### src/rtl/alarm_pkg.sv
// alarm_pkg: shared state encoding, default timing constants and saturating helpers
package alarm_pkg;

    typedef enum logic [2:0] {IDLE, PREVIEW, BEEP_ON, BEEP_OFF, PAUSE} alarm_state_t;

    localparam int DEF_DUTY_W         = 8;
    localparam int DEF_DUTY_STEP      = 16;
    localparam int DEF_ON_CYCLES      = 1000;
    localparam int DEF_OFF_CYCLES     = 1000;
    localparam int DEF_BEEPS          = 3;
    localparam int DEF_PAUSE_CYCLES   = 4000;
    localparam int DEF_MAX_ROUNDS     = 8;
    localparam int DEF_PREVIEW_CYCLES = 2000;
    localparam int DEF_RAMP_DIV       = 4;

    function automatic int unsigned sat_add(input int unsigned a, input int unsigned b,
                                            input int unsigned lim);
        return (a + b > lim) ? lim : a + b;
    endfunction

    function automatic int unsigned sat_sub(input int unsigned a, input int unsigned b);
        return (a > b) ? a - b : 0;
    endfunction

endpackage

### src/rtl/alarm_timer.sv
// alarm_timer: loadable down-counter, done while the count sits at zero
module alarm_timer #(
    parameter int W = 8
) (
    input  logic         clk,
    input  logic         rst,
    input  logic         load,
    input  logic [W-1:0] load_val,
    output logic         done
);

    logic [W-1:0] cnt_q, cnt_d;

    always_comb begin
        cnt_d = load ? load_val : (cnt_q != '0) ? cnt_q - 1'b1 : cnt_q;
    end

    always_ff @(posedge clk or negedge rst) begin
        if (!rst) cnt_q <= '0;
        else      cnt_q <= cnt_d;
    end

    assign done = cnt_q == '0;

endmodule

### src/rtl/pwm_alarm_ctrl.sv
// pwm_alarm_ctrl: user level preview and alarm beep cadence for pwm; ALARM_RAMP_EN adds a per-beep duty ramp
module pwm_alarm_ctrl
    import alarm_pkg::*;
#(
    parameter int DUTY_W         = DEF_DUTY_W,
    parameter int DUTY_STEP      = DEF_DUTY_STEP,
    parameter int ON_CYCLES      = DEF_ON_CYCLES,
    parameter int OFF_CYCLES     = DEF_OFF_CYCLES,
    parameter int BEEPS          = DEF_BEEPS,
    parameter int PAUSE_CYCLES   = DEF_PAUSE_CYCLES,
    parameter int MAX_ROUNDS     = DEF_MAX_ROUNDS,
    parameter int PREVIEW_CYCLES = DEF_PREVIEW_CYCLES,
    parameter int RAMP_DIV       = DEF_RAMP_DIV
) (
    input  logic              clk,
    input  logic              rst,
    input  logic              incr_req,
    input  logic              decr_req,
    input  logic              alarm_trig,
    input  logic              alarm_ack,
    output logic [DUTY_W-1:0] duty,
    output logic              pwm_en,
    output logic [DUTY_W-1:0] level,
    output logic              alarm_active
);

    localparam int MAX_A   = ON_CYCLES > OFF_CYCLES ? ON_CYCLES : OFF_CYCLES;
    localparam int MAX_B   = PAUSE_CYCLES > PREVIEW_CYCLES ? PAUSE_CYCLES : PREVIEW_CYCLES;
    localparam int MAX_CYC = MAX_A > MAX_B ? MAX_A : MAX_B;
    localparam int TW      = $clog2(MAX_CYC) + 1;
    localparam int BW      = $clog2(BEEPS + 1);
    localparam int RW      = $clog2(MAX_ROUNDS + 2);

    localparam logic [TW-1:0] T_ON    = TW'(ON_CYCLES - 1);
    localparam logic [TW-1:0] T_OFF   = TW'(OFF_CYCLES - 1);
    localparam logic [TW-1:0] T_PAUSE = TW'(PAUSE_CYCLES - 1);
    localparam logic [TW-1:0] T_PRV   = TW'(PREVIEW_CYCLES - 1);
    localparam logic [BW-1:0] BEEPS_L  = BW'(BEEPS);
    localparam logic [RW-1:0] ROUNDS_L = RW'(MAX_ROUNDS);

    if (BEEPS < 1 || RAMP_DIV < 1) begin : g_bad_param
        $error("pwm_alarm_ctrl: BEEPS and RAMP_DIV must be at least 1");
    end

    alarm_state_t      state_q, state_d;
    logic [BW-1:0]     beep_q, beep_d;
    logic [RW-1:0]     round_q, round_d;
    logic [DUTY_W-1:0] level_q, level_d;
    logic [DUTY_W-1:0] duty_q, duty_d;
    logic              pwm_en_q, pwm_en_d;
    logic              active_q, active_d;
    logic              load, done, adj, active;
    logic [TW-1:0]     load_val;

    alarm_timer #(.W(TW)) u_timer (
        .clk      (clk),
        .rst      (rst),
        .load     (load),
        .load_val (load_val),
        .done     (done)
    );

    always_comb begin
        adj     = incr_req | decr_req;
        active  = state_q == BEEP_ON || state_q == BEEP_OFF || state_q == PAUSE;
        state_d = state_q;
        beep_d  = beep_q;
        round_d = round_q;
        load    = 1'b0;
        load_val = '0;
        case (state_q)
            IDLE, PREVIEW: begin
                if (alarm_trig) begin
                    state_d  = BEEP_ON;
                    load     = 1'b1;
                    load_val = T_ON;
                    beep_d   = '0;
                    round_d  = '0;
                end else if (adj) begin
                    state_d  = PREVIEW;
                    load     = 1'b1;
                    load_val = T_PRV;
                end else if (state_q == PREVIEW && done) begin
                    state_d = IDLE;
                end
            end
            BEEP_ON: begin
                if (done) begin
                    state_d  = BEEP_OFF;
                    load     = 1'b1;
                    load_val = T_OFF;
                end
            end
            BEEP_OFF: begin
                if (done) begin
                    beep_d   = beep_q + 1'b1;
                    load     = 1'b1;
                    state_d  = (beep_d == BEEPS_L) ? PAUSE : BEEP_ON;
                    load_val = (beep_d == BEEPS_L) ? T_PAUSE : T_ON;
                end
            end
            PAUSE: begin
                if (done) begin
                    beep_d  = '0;
                    round_d = round_q + 1'b1;
                    if (MAX_ROUNDS != 0 && round_d == ROUNDS_L) begin
                        state_d = IDLE;
                        round_d = '0;
                    end else begin
                        state_d  = BEEP_ON;
                        load     = 1'b1;
                        load_val = T_ON;
                    end
                end
            end
            default: state_d = IDLE;
        endcase
        // acknowledge wins over every other event once the alarm runs
        if (alarm_ack && active) begin
            state_d = IDLE;
            beep_d  = '0;
            round_d = '0;
            load    = 1'b0;
        end
    end

    always_comb begin
        level_d  = (incr_req && !decr_req) ? DUTY_W'(sat_add(32'(level_q), DUTY_STEP, 2**DUTY_W - 1)) :
                   (decr_req && !incr_req) ? DUTY_W'(sat_sub(32'(level_q), DUTY_STEP)) : level_q;
        pwm_en_d = state_q == PREVIEW || state_q == BEEP_ON;
        active_d = active;
    end

`ifdef ALARM_RAMP_EN
    localparam int DW = $clog2(RAMP_DIV + 1);
    localparam logic [DW-1:0] DIV_LAST = DW'(RAMP_DIV - 1);

    logic [DUTY_W-1:0] ramp_q, ramp_d;
    logic [DW-1:0]     div_q, div_d;

    always_comb begin
        ramp_d = ramp_q;
        div_d  = div_q;
        if (state_d == BEEP_ON && state_q != BEEP_ON) begin
            ramp_d = '0;
            div_d  = '0;
        end else if (state_q == BEEP_ON) begin
            div_d  = (div_q == DIV_LAST) ? '0 : div_q + 1'b1;
            ramp_d = (div_q == DIV_LAST) ? DUTY_W'(sat_add(32'(ramp_q), DUTY_STEP, 32'(level_q))) : ramp_q;
        end
        duty_d = (state_q == PREVIEW) ? level_q :
                 (state_q == BEEP_ON) ? ((ramp_q < level_q) ? ramp_q : level_q) : '0;
    end

    always_ff @(posedge clk or negedge rst) begin
        if (!rst) begin
            ramp_q <= '0;
            div_q  <= '0;
        end else begin
            ramp_q <= ramp_d;
            div_q  <= div_d;
        end
    end
`else
    always_comb begin
        duty_d = pwm_en_d ? level_q : '0;
    end
`endif

    always_ff @(posedge clk or negedge rst) begin
        if (!rst) begin
            state_q  <= IDLE;
            beep_q   <= '0;
            round_q  <= '0;
            level_q  <= DUTY_W'(2**(DUTY_W - 1));
            duty_q   <= '0;
            pwm_en_q <= 1'b0;
            active_q <= 1'b0;
        end else begin
            state_q  <= state_d;
            beep_q   <= beep_d;
            round_q  <= round_d;
            level_q  <= level_d;
            duty_q   <= duty_d;
            pwm_en_q <= pwm_en_d;
            active_q <= active_d;
        end
    end

    assign duty         = duty_q;
    assign pwm_en       = pwm_en_q;
    assign level        = level_q;
    assign alarm_active = active_q;

endmodule

### config.mk
export PLATFORM = asap7
export DESIGN_NAME = pwm_alarm_ctrl
export DESIGN_NICKNAME = d
export VERILOG_FILES = /design/src/rtl/alarm_pkg.sv /design/src/rtl/alarm_timer.sv /design/src/rtl/pwm_alarm_ctrl.sv
export SDC_FILE = /design/constraint.sdc
export NUM_CORES = 1
export LEC_CHECK = 0
export BUFFER_PORTS_ARGS = -buffer_cell BUFx2_ASAP7_75t_R
export CAP_MARGIN = 10
export CORE_MARGIN = 0.75
export CORE_UTILIZATION = 30
export CORNER = TC
export DETAILED_ROUTE_END_ITERATION = 12
export SETUP_SLACK_MARGIN = 10.0
export SLEW_MARGIN = 25
export SYNTH_ARGS = -nofsm -noshare
export SYNTH_HDL_FRONTEND = slang
export SYNTH_SLANG_ARGS = --single-unit
### constraint.sdc
# times in ps, capacitances in fF
create_clock -name clk -period 670 [get_ports clk]
set_input_delay 167.5 -clock clk [delete_from_list [all_inputs] [get_ports clk]]
set_output_delay 167.5 -clock clk [all_outputs]
set_load 1 [all_outputs]
Word-level counts from Yosys, hierarchy flattened
Index checks and enable logic that the tools add are counted.
{"block": "classes", "addsub": 5, "multipliers": 0, "n_div": 0, "order_cmp": 2, "n_eq_ne": 11, "n_shift": 0, "muxes": 42, "bitwise_logic": 1, "n_reduce_logical": 21}
{"op": "12-bit one-hot mux with 4 select lines", "count": 1}
{"op": "8-bit 2-to-1 mux", "count": 5}
{"op": "10-bit 2-to-1 mux", "count": 3}
{"op": "13-bit 2-to-1 mux", "count": 2}
{"op": "12-bit 2-to-1 mux", "count": 2}
{"op": "3-bit 2-to-1 mux", "count": 8}
{"op": "11-bit 2-to-1 mux", "count": 2}
{"op": "4-bit 2-to-1 mux", "count": 4}
{"op": "13-bit logical NOT", "count": 1}
{"op": "13-bit nonzero test", "count": 1}
{"op": "13-bit by 1-bit subtractor with 13-bit output, second input constant", "count": 1}
{"op": "3-bit one-hot mux with 4 select lines", "count": 1}
{"op": "2-bit 2-to-1 mux", "count": 5}
{"op": "8-bit by 5-bit adder with 9-bit output, second input constant", "count": 1}
{"op": "9-bit by 8-bit > comparator with 1-bit output, second input constant", "count": 1}
{"op": "3-bit by 2-bit inequality test with 1-bit output, second input constant", "count": 3}
{"op": "8-bit by 5-bit > comparator with 1-bit output, second input constant", "count": 1}
{"op": "4-bit one-hot mux with 2 select lines", "count": 1}
{"op": "4-bit AND reduction", "count": 2}
{"op": "8-bit by 5-bit subtractor with 8-bit output, second input constant", "count": 1}
{"op": "3-bit by 2-bit equality test with 1-bit output, second input constant", "count": 2}
{"op": "1-bit 2-to-1 mux", "count": 6}
{"op": "2-bit one-hot mux with 3 select lines", "count": 1}
{"op": "5-bit inequality test, second input constant", "count": 1}
{"op": "18 further kinds", "count": 26}
{"block": "totals", "ff_bits": 40, "latchBits": 0, "ramBits": 0, "rom_bits": 0, "in_bits": 6, "out_inout_bits": 18, "elab_cells": 90, "memories": 0}

Logic depth before layout (Yosys ltp)
Gate-level depths: netlist (run 1).
{"block": "logic_depth", "word_depth": 7, "depth_mapped": 8}

Hierarchy
From an unflattened synthesis (run 1), not the netlist that was laid out.
{"block": "hier_totals", "hier_cells": 236, "area_unflattened_um2": 32.324}
{"mod": "pwm_alarm_ctrl", "instances": 1, "cells_each": 171, "area_per_inst_um2": 21.389, "seq_area_each_um2": 7.961}
{"mod": "alarm_timer", "instances": 1, "cells_each": 65, "area_per_inst_um2": 10.935, "seq_area_each_um2": 4.928}

Least setup slack after synthesis (run 1)
No wires, ideal clock.
{"block": "synth_path", "path_kind": "in2reg", "from": "input alarm_ack", "to": "register beep_q[1]", "t_arrival_ps": 351.0, "slack_ps": 298.2, "stages": 6, "path_buffers": 1, "cell_sequence": "BUFx2 OR4x1 OR2x4 OA211x2 OAI21x1 AO32x2"}
{"block": "synth_via", "elab_chain_cells": 3}
{"item": "start: declaration", "line": "pwm_alarm_ctrl.sv:20", "rtl": "input logic alarm_ack,"}
{"item": "1-bit logical AND *", "line": "pwm_alarm_ctrl.sv:119", "rtl": "if (alarm_ack && active) begin"}
{"item": "3-bit inequality test (no source line) (tied with other cells)"}
{"item": "4-bit AND reduction (no source line)"}
{"item": "end signal: assignment", "line": "pwm_alarm_ctrl.sv:181", "rtl": "beep_q <= beep_d;"}
{"item": "end: declaration", "line": "pwm_alarm_ctrl.sv:46", "rtl": "logic [BW-1:0] beep_q, beep_d;"}
Mark *: on every way between the ends. The rest lies on a longest branch, timed or not.
A chain may end at the register's enable or synchronous reset.

Final worst setup path (run 1)
{"block": "layout_path", "from": "register level_q[4] (netlist: level[4])", "to": "output level[4]"}
{"item": "start: declaration", "line": "pwm_alarm_ctrl.sv:48", "rtl": "logic [DUTY_W-1:0] level_q, level_d;"}
{"item": "start signal: assignment", "line": "pwm_alarm_ctrl.sv:175", "rtl": "level_q <= DUTY_W'(2**(DUTY_W - 1));"}
{"item": "start signal: assignment", "line": "pwm_alarm_ctrl.sv:183", "rtl": "level_q <= level_d;"}
{"item": "end: declaration", "line": "pwm_alarm_ctrl.sv:23", "rtl": "output logic [DUTY_W-1:0] level,"}
No word-level cell between the ends.

==> results of run 1 <==
-- metal layers --
layer | vias to the layer above | GRT usage, %
M1 | 813 | -
M2 | 1169 | 11.10
M3 | 63 | 10.53
M4 | 27 | 1.420
M5 | 0 | 1.688
M6 | 0 | 0
M7 | - | 0
-- cells in the mapped netlist (all sizes together) --
library cell / instances
AND4: 3
NOR2: 8
AO21: 17
BUF: 15
AO221: 1
AND5: 3
OA22: 2
DFFASRHQN: 34
AND2: 14
OAI21: 5
XNOR2: 8
NAND2: 6
AO31: 1
AOI21: 6
OA21: 9
TIEHI: 1
OR5: 3
AO32: 6
OR2: 7
AOI211: 1
AND3: 20
OR3: 12
OR4: 3
INV: 32
OA211: 2
NAND3: 1
XOR2: 1
AOI22: 1
-- how the worst max path moves through the flow --
stage               from        end  slack [ps]  cells past startpoint
6_report        level[4]   level[4]         279                      2
5_1_grt         level[4]   level[4]         267                      2
4_1_cts         level[4]   level[4]         276                      2
3_5_place_dp   alarm_ack  beep_q[1]         290                      6
3_3_place_gp   alarm_ack  beep_q[1]         292                      6
2_1_floorplan  alarm_ack  beep_q[1]         298                      6
-- area by class of cell --
cell class | instances | area, um2
fillers | 508 | 65.17
clock inverters | 1 | 0.08748
clock buffers | 7 | 0.7436
flip-flops and latches | 34 | 12.89
repair buffers | 23 | 1.677
tie cells | 34 | 1.487
inverters | 32 | 1.400
multi-input cells | 140 | 15.27
well taps | 74 | 2.158
-- cell families after synthesis --
group	synth area share [%]
flip-flops	41.76
other	0.1417
buffers and inverters	8.644
XOR/XNOR	4.676
AO/OA/AOI/OAI	18.42
AND/OR/NAND/NOR	26.36
-- power groups by stage --
stage               Clock [mW]  Combinational, mW  Sequential (mW)
floorplan                    0              0.117           0.0898
global placement             0              0.118            0.103
detailed placement           0              0.119            0.103
CTS                     0.0418              0.119            0.101
global route            0.0435              0.125            0.103
finish                  0.0411              0.118            0.101
-- critical path, stage by stage (launching register included) --
cell,delay (ps)
DFFASRHQNx1,99
INVx1,42
BUFx2,29
-- stage by stage --
stage,instance area [um2],cells
after floorplan,32.31,255
after global placement,34.88,337
after detailed placement,34.88,337
after CTS,35.71,345
after global routing,35.71,345
final,35.71,345
-- state kept, by name, summed over array words and instances, names as in the netlist --
register and count:
u_timer.cnt_q 13, duty 5, level 5, round_q 4, state_q 3, beep_q 2, alarm_active 1, pwm_en 1
==> results.json, run 1 <==
{
  "min_path_cells": 1,
  "cap_violations": 0,
  "via_count": 2072,
  "io_pins": 24,
  "timing.hold.ws_ps": 54.77,
  "pwr-share-seq_pct": 38.9,
  "wl_per_cell_um": 1.548,
  "finalSetupTns_ps": 0,
  "yosys_warnings": 1,
  "cts_buffers": 5,
  "first_pass_iters": 3,
  "min_path_type": "flop to flop",
  "area_delta_synth_final_pct": 15.68,
  "synthDistinctLibCells": 34,
  "synth_area_um2": 30.87,
  "cp.required_ps": 502,
  "netlist.area_leader.share_pct": 41.76,
  "pre_cts_slack_ps": 290.2,
  "worst_pin_slew_ps": 155.6,
  "fin_nets": 276,
  "fp.coreArea_um2": 100.9,
  "static-leakage-power_nw": 24.23,
  "ys_ff_latch": 34,
  "outcome": "complete, no violations",
  "maxSlewViolCount": 0,
  "drc": 0,
  "clockBufferDepth": 2,
  "dieArea_um2": 135.6,
  "hold_viol": 0,
  "rr_worst_depth": 6,
  "port-buffer-count": 23,
  "cts_setup_buffers": 0,
  "synth.area.top_cells": "DFFASRHQNx1 (42%), AND3x1 (5.4%), INVx1 (4.5%)",
  "wl_m2_um": 213,
  "path_clk_slew_ps": 33,
  "endpoint_kind": "output port",
  "drtIter0Drc": 69,
  "powerDensity_nw_per_um2": 7296,
  "grt_pass1_vias": 2029,
  "wl_m4_um": 22,
  "die_h_um": 11.64,
  "p_sw_mw": 0.1019,
  "power_frac_clock_pct": 15.8,
  "gr-usage-all-layers_pct": 5.077,
  "worst_slack_ps": 278.8,
  "wl_m3_um": 275,
  "min_to": "level[2]",
  "ir_worst_vdd_mv": 1.553,
  "finish.utilization_pct": 35.40,
  "cts.repair.resized": 0,
  "wirelength_um": 534,
  "synthCells": 222,
  "hp-start": "level[2]",
  "setup.worst_path.start_class": "flop",
  "synth_seq_area_share_pct": 41.76,
  "swShare_pct": 39.10,
  "post-route-period-util_pct": 58.39,
  "min_period_ps": 391.2,
  "overflow": 0,
  "grt_first_pass_wirelength_um": 910,
  "die_w_um": 11.64,
  "internal_power_mw": 0.1586,
  "synth_top_area_cell": "DFFASRHQNx1",
  "top_layer": "M5",
  "start_util_pct": 30.60,
  "total_power_mw": 0.2605,
  "rsz0062_at_grt": "no",
  "r2r_end": "beep_q[1]",
  "clk_latency_ps": 53,
  "ff2ff_setup_slack_ps": 328,
  "cp.arrival_ps": 224,
  "gp_congestion": 0.5476,
  "htree_levels": 2,
  "fmax_mhz": 2556,
  "max_slew_margin_pct": 51.36,
  "crit_type": "flop to output port",
  "vias_per_cell": 6.006,
  "fin_skew_ps": 4.965,
  "rr_startpoint": "state_q[2]",
  "detail-route-antenna-nets": 0,
  "final_cell_mix": "DFFASRHQNx1 (34), TIEHIx1 (34), INVx1 (32)",
  "cts_tree": "built",
  "crit_path_max_fanout": 12,
  "row_count": 37,
  "finalSetupViolations": 0,
  "diodes": 0,
  "pwr-share-comb_pct": 45.3,
  "grt_max_degree": 35,
  "cts-root-buf": "BUFx2",
  "cts.sinks": 34,
  "ctsHoldBuffers": 0,
  "synth_area_per_cell_um2": 0.1390,
  "dp_hpwl_um": 401.5,
  "drive_gt1_share_pct": 31.37
}
No activity file was read; power rests on OpenSTA's default activity.
==> inputs of run 2 (changes only) <==
==> constraint.sdc (replaced) <==
# times in ps, capacitances in fF
create_clock -name clk -period 381 [get_ports clk]
set_input_delay 95.25 -clock clk [delete_from_list [all_inputs] [get_ports clk]]
set_output_delay 95.25 -clock clk [all_outputs]
set_load 1 [all_outputs]
==> results.json, run 2 (synthesis results as in run 1) <==
{
  "outcome": "complete, no violations",
  "ir_worst_vdd_mv": 2.526,
  "cts_setup_buffers": 0,
  "rr_startpoint": "u_timer.cnt_q[3]",
  "setup.worst_path.start_class": "flop",
  "cts_buffers": 5,
  "cp.arrival_ps": 226,
  "static-leakage-power_nw": 24.50,
  "top_register": "u_timer.cnt_q",
  "worst_pin_slew_ps": 95.48,
  "pwr-share-seq_pct": 38.9,
  "internal_power_mw": 0.2806,
  "overflow": 0,
  "min_path_type": "primary input to asynchronous set/reset pin",
  "seq_area_um2": 12.89,
  "fin_nets": 278,
  "finalSetupTns_ps": 0,
  "hold_viol": 0,
  "grt_max_degree": 25,
  "drive_gt1_share_pct": 31.87,
  "vias_per_cell": 6.118,
  "worst_slack_ps": 59.62,
  "gr-usage-all-layers_pct": 5.066,
  "grt_pass1_vias": 1991,
  "cts.repair.resized": 0,
  "largest_reg_flops": 13,
  "worstPathCellList": "INVx1 -> BUFx2",
  "multiInputGateArea_um2": 15.27,
  "grt_first_pass_wirelength_um": 902,
  "clockBufferDepth": 2,
  "cap_violations": 0,
  "power_frac_clock_pct": 15.5,
  "fmax_mhz": 3112,
  "wl_m2_um": 224,
  "endpoint_kind": "output port",
  "cts-root-buf": "BUFx2",
  "pwr-share-comb_pct": 45.6,
  "cts.sinks": 34,
  "ctsHoldBuffers": 0,
  "wl_per_cell_um": 1.576,
  "port-buffer-count": 23,
  "htree_levels": 2,
  "wirelength_um": 547,
  "drc": 0,
  "critPathMaxStageDelay_ps": 100,
  "gp_congestion": 0.5448,
  "n_fill_cell": 497,
  "pre_cts_slack_ps": 67.91,
  "p_sw_mw": 0.1772,
  "crit_type": "flop to output port",
  "drtIter0Drc": 42,
  "cp.required_ps": 286,
  "wl_m3_um": 270,
  "wl_m4_um": 30,
  "detail-route-antenna-nets": 0,
  "dieArea_um2": 135.6,
  "io_pins": 24,
  "clk_latency_ps": 52,
  "row_count": 37,
  "start_util_pct": 30.60,
  "area_delta_synth_final_pct": 16.20,
  "die_h_um": 11.64,
  "critPathLaunch": "level[4]",
  "die_w_um": 11.64,
  "timing.hold.ws_ps": 39.74,
  "final_cell_mix": "DFFASRHQNx1 (34), TIEHIx1 (34), INVx1 (32)",
  "min_period_ps": 321.4,
  "finalSetupViolations": 0,
  "swShare_pct": 38.70,
  "diodes": 0,
  "fp.coreArea_um2": 100.9,
  "cts_tree": "built",
  "powerDensity_nw_per_um2": 12760,
  "first_pass_iters": 3,
  "critPathSlowestCell": "DFFASRHQNx1",
  "max_slew_margin_pct": 70.16,
  "fin_skew_ps": 5.379,
  "crit_path_max_fanout": 12,
  "post-route-period-util_pct": 84.35,
  "maxSlewViolCount": 0,
  "dp_hpwl_um": 410.3,
  "path_clk_slew_ps": 32,
  "rsz0062_at_grt": "no",
  "via_count": 2123
}
run 2: metal layers:
| metal | GRT usage [%] | vias up | part of all wire [%] |
|---|---|---|---|
| M7 | 0 | - | 0 |
| M6 | 0 | 0 | 0 |
| M5 | 1.534 | 0 | 3.7 |
| M4 | 1.094 | 24 | 5.5 |
| M3 | 10.41 | 90 | 49 |
| M2 | 11.62 | 1192 | 41 |
| M1 | - | 817 | - |
run 2: path summary, 6_finish.rpt:
path	endpoint	slack, ps	depth (start not counted)
setup / recovery	level[4]	60	2
hold / removal	duty[4]	40	1
setup reg to reg	beep_q[0]	63	6
hold reg to reg	level[2]	56	1
max in group asynchronous	round_q[1]	266	2
min in group clk	level[2]	56	1
run 2: through the flow:
step                      total power [mW]  utilization (%)  cell area (um2)  cells
after floorplan                     0.3636                -            32.31    255
after global placement              0.3910            34.74            35.05    339
after detailed placement            0.3907            34.74            35.05    339
after CTS                           0.4613            35.55            35.87    347
after global routing                0.4777            35.55            35.87    347
final                               0.4578            35.55            35.87    347
run 2: critical path, delay by kind of cell, from the launching register on:
family   cells  cell delay, ps
flops        1             100
buf+inv      2              73
run 2: power by group through the flow:
stage / clock network [mW] / logic [mW] / registers (mW)
2_1_floorplan: 0 / 0.206 / 0.158
3_3_place_gp: 0 / 0.209 / 0.182
3_5_place_dp: 0 / 0.209 / 0.181
4_1_cts: 0.0728 / 0.210 / 0.178
5_1_grt: 0.0759 / 0.221 / 0.181
6_report: 0.0711 / 0.209 / 0.178
run 2: area by class of cell:
type                    instances  share of cell area (%)
multi-input cells             140                   42.56
flip-flops and latches         34                   35.93
well taps                      74                   6.016
repair buffers                 25                   5.163
tie cells                      34                   4.146
inverters                      32                   3.902
clock buffers                   8                   2.276
==> inputs of run 3 (changes only) <==
==> constraint.sdc (replaced) <==
# times in ps, capacitances in fF
create_clock -name clk -period 340 [get_ports clk]
set_input_delay 85 -clock clk [delete_from_list [all_inputs] [get_ports clk]]
set_output_delay 85 -clock clk [all_outputs]
set_load 1 [all_outputs]
==> results.json, run 3 (synthesis results as in run 1) <==
{
  "cts_tree": "built",
  "wl_m4_um": 28,
  "gp_congestion": 0.5327,
  "wl_m3_um": 267,
  "wirelength_um": 542,
  "cap_violations": 0,
  "dp_hpwl_um": 399.7,
  "overflow": 0,
  "cts.sinks": 34,
  "total_power_mw": 0.5185,
  "fmax_mhz": 3155,
  "row_count": 37,
  "dieArea_um2": 135.6,
  "drive_gt1_share_pct": 32.36,
  "fin_skew_ps": 6.003,
  "cts_setup_buffers": 0,
  "crit_type": "flop to flop",
  "worstPathCellList": "AND5x2 -> AND3x4 -> NAND3x2 -> OR5x1 -> NAND2x1 -> AO32x2",
  "path_clk_slew_ps": 34,
  "detail-route-antenna-nets": 0,
  "cts_buffers": 5,
  "area_delta_synth_final_pct": 16.77,
  "wl_per_cell_um": 1.553,
  "grt_pass1_vias": 1976,
  "finalSetupViolations": 0,
  "rsz0062_at_grt": "no",
  "powerDensity_nw_per_um2": 14380,
  "static-leakage-power_nw": 24.82,
  "cp.arrival_ps": 357,
  "grt_max_degree": 35,
  "wl_m2_um": 225,
  "via_count": 2106,
  "maxSlewViolCount": 0,
  "pre_cts_slack_ps": 25.52,
  "drtIter0Drc": 49,
  "diodes": 0,
  "hold_viol": 0,
  "multiInputGateArea_um2": 15.27,
  "largest_reg_flops": 13,
  "critPathTopFamily": "simple AND/OR/NAND/NOR gates",
  "cp.required_ps": 380,
  "htree_levels": 2,
  "seq_area_um2": 12.89,
  "finalSetupTns_ps": 0,
  "worst_slack_ps": 23.07,
  "clockBufferDepth": 2,
  "final_cell_mix": "DFFASRHQNx1 (34), TIEHIx1 (34), INVx1 (32)",
  "crit_path_max_fanout": 5,
  "first_pass_iters": 3,
  "outcome": "complete, no violations",
  "post-route-period-util_pct": 93.21,
  "io_pins": 24,
  "worst_pin_slew_ps": 160.3,
  "grt_first_pass_wirelength_um": 904,
  "ctsHoldBuffers": 0,
  "critPathMaxStageDelay_ps": 75,
  "port-buffer-count": 23,
  "die_w_um": 11.64,
  "min_path_type": "primary input to asynchronous set/reset pin",
  "setup.worst_path.start_class": "flop",
  "top_register": "u_timer.cnt_q",
  "gr-usage-all-layers_pct": 5.117,
  "critPathSlowestCell": "DFFASRHQNx1",
  "fp.coreArea_um2": 100.9,
  "cts-root-buf": "BUFx2",
  "min_period_ps": 316.9,
  "path_buf_inv": 0,
  "vias_per_cell": 6.034,
  "clk_latency_ps": 52,
  "start_util_pct": 30.60,
  "fin_nets": 280,
  "cts.repair.resized": 0,
  "endpoint_kind": "flop",
  "die_h_um": 11.64,
  "n_fill_cell": 506,
  "drc": 0,
  "max_slew_margin_pct": 49.92,
  "ir_worst_vdd_mv": 3.435
}
run 3: where the power goes:
part	switching (mW)	leakage, nW	internal [mW]
clock network	0.0389	0.955	0.0399
registers	0.0439	5.81	0.151
logic	0.117	18.1	0.127
total	0.200	24.8	0.318
run 3: final timing paths:
check	from	end	slack, ps	depth (start not counted)
max	u_timer.cnt_q[3]	u_timer.cnt_q[10]	23	6
min	rst	u_timer.cnt_q[12]	51	1
max reg2reg	u_timer.cnt_q[3]	u_timer.cnt_q[10]	23	6
min reg2reg	level[2]	level[2]	55	1
max in group asynchronous	rst	level[7]	209	1
min in group clk	level[2]	level[2]	55	1
run 3: layer usage:
metal	vias up	track usage (%)	part of all wire (%)
M4	25	1.242	5.2
M3	90	10.28	49
M1	821	-	-
M6	0	0	0
M7	-	0	0
M2	1170	11.88	42
M5	0	1.565	3.7
run 3: cell type report:
class,count,area share (%)
Multi-Input combinational cell,140,42.35
Sequential cell,34,35.76
Clock buffer,8,2.265
Inverter,32,3.883
Timing Repair Buffer,27,5.623
Tie cell,34,4.126
Tap cell,74,5.987
run 3: worst reg2reg max path, stage by stage (launching register included):
cell         delay (ps)
DFFASRHQNx1          75
AND5x2               55
AND3x4               38
NAND3x2              16
OR5x1                66
NAND2x1              25
AO32x2               30
run 3: through the flow:
stage	instances	hold WS, ps	area [um2]	util, %
2_1_floorplan	255	54.79	32.31	-
3_3_place_gp	341	56.88	35.23	34.92
3_5_place_dp	341	57.31	35.23	34.92
4_1_cts	349	55.43	36.04	35.73
5_1_grt	349	55.17	36.04	35.73
6_report	349	50.75	36.04	35.73
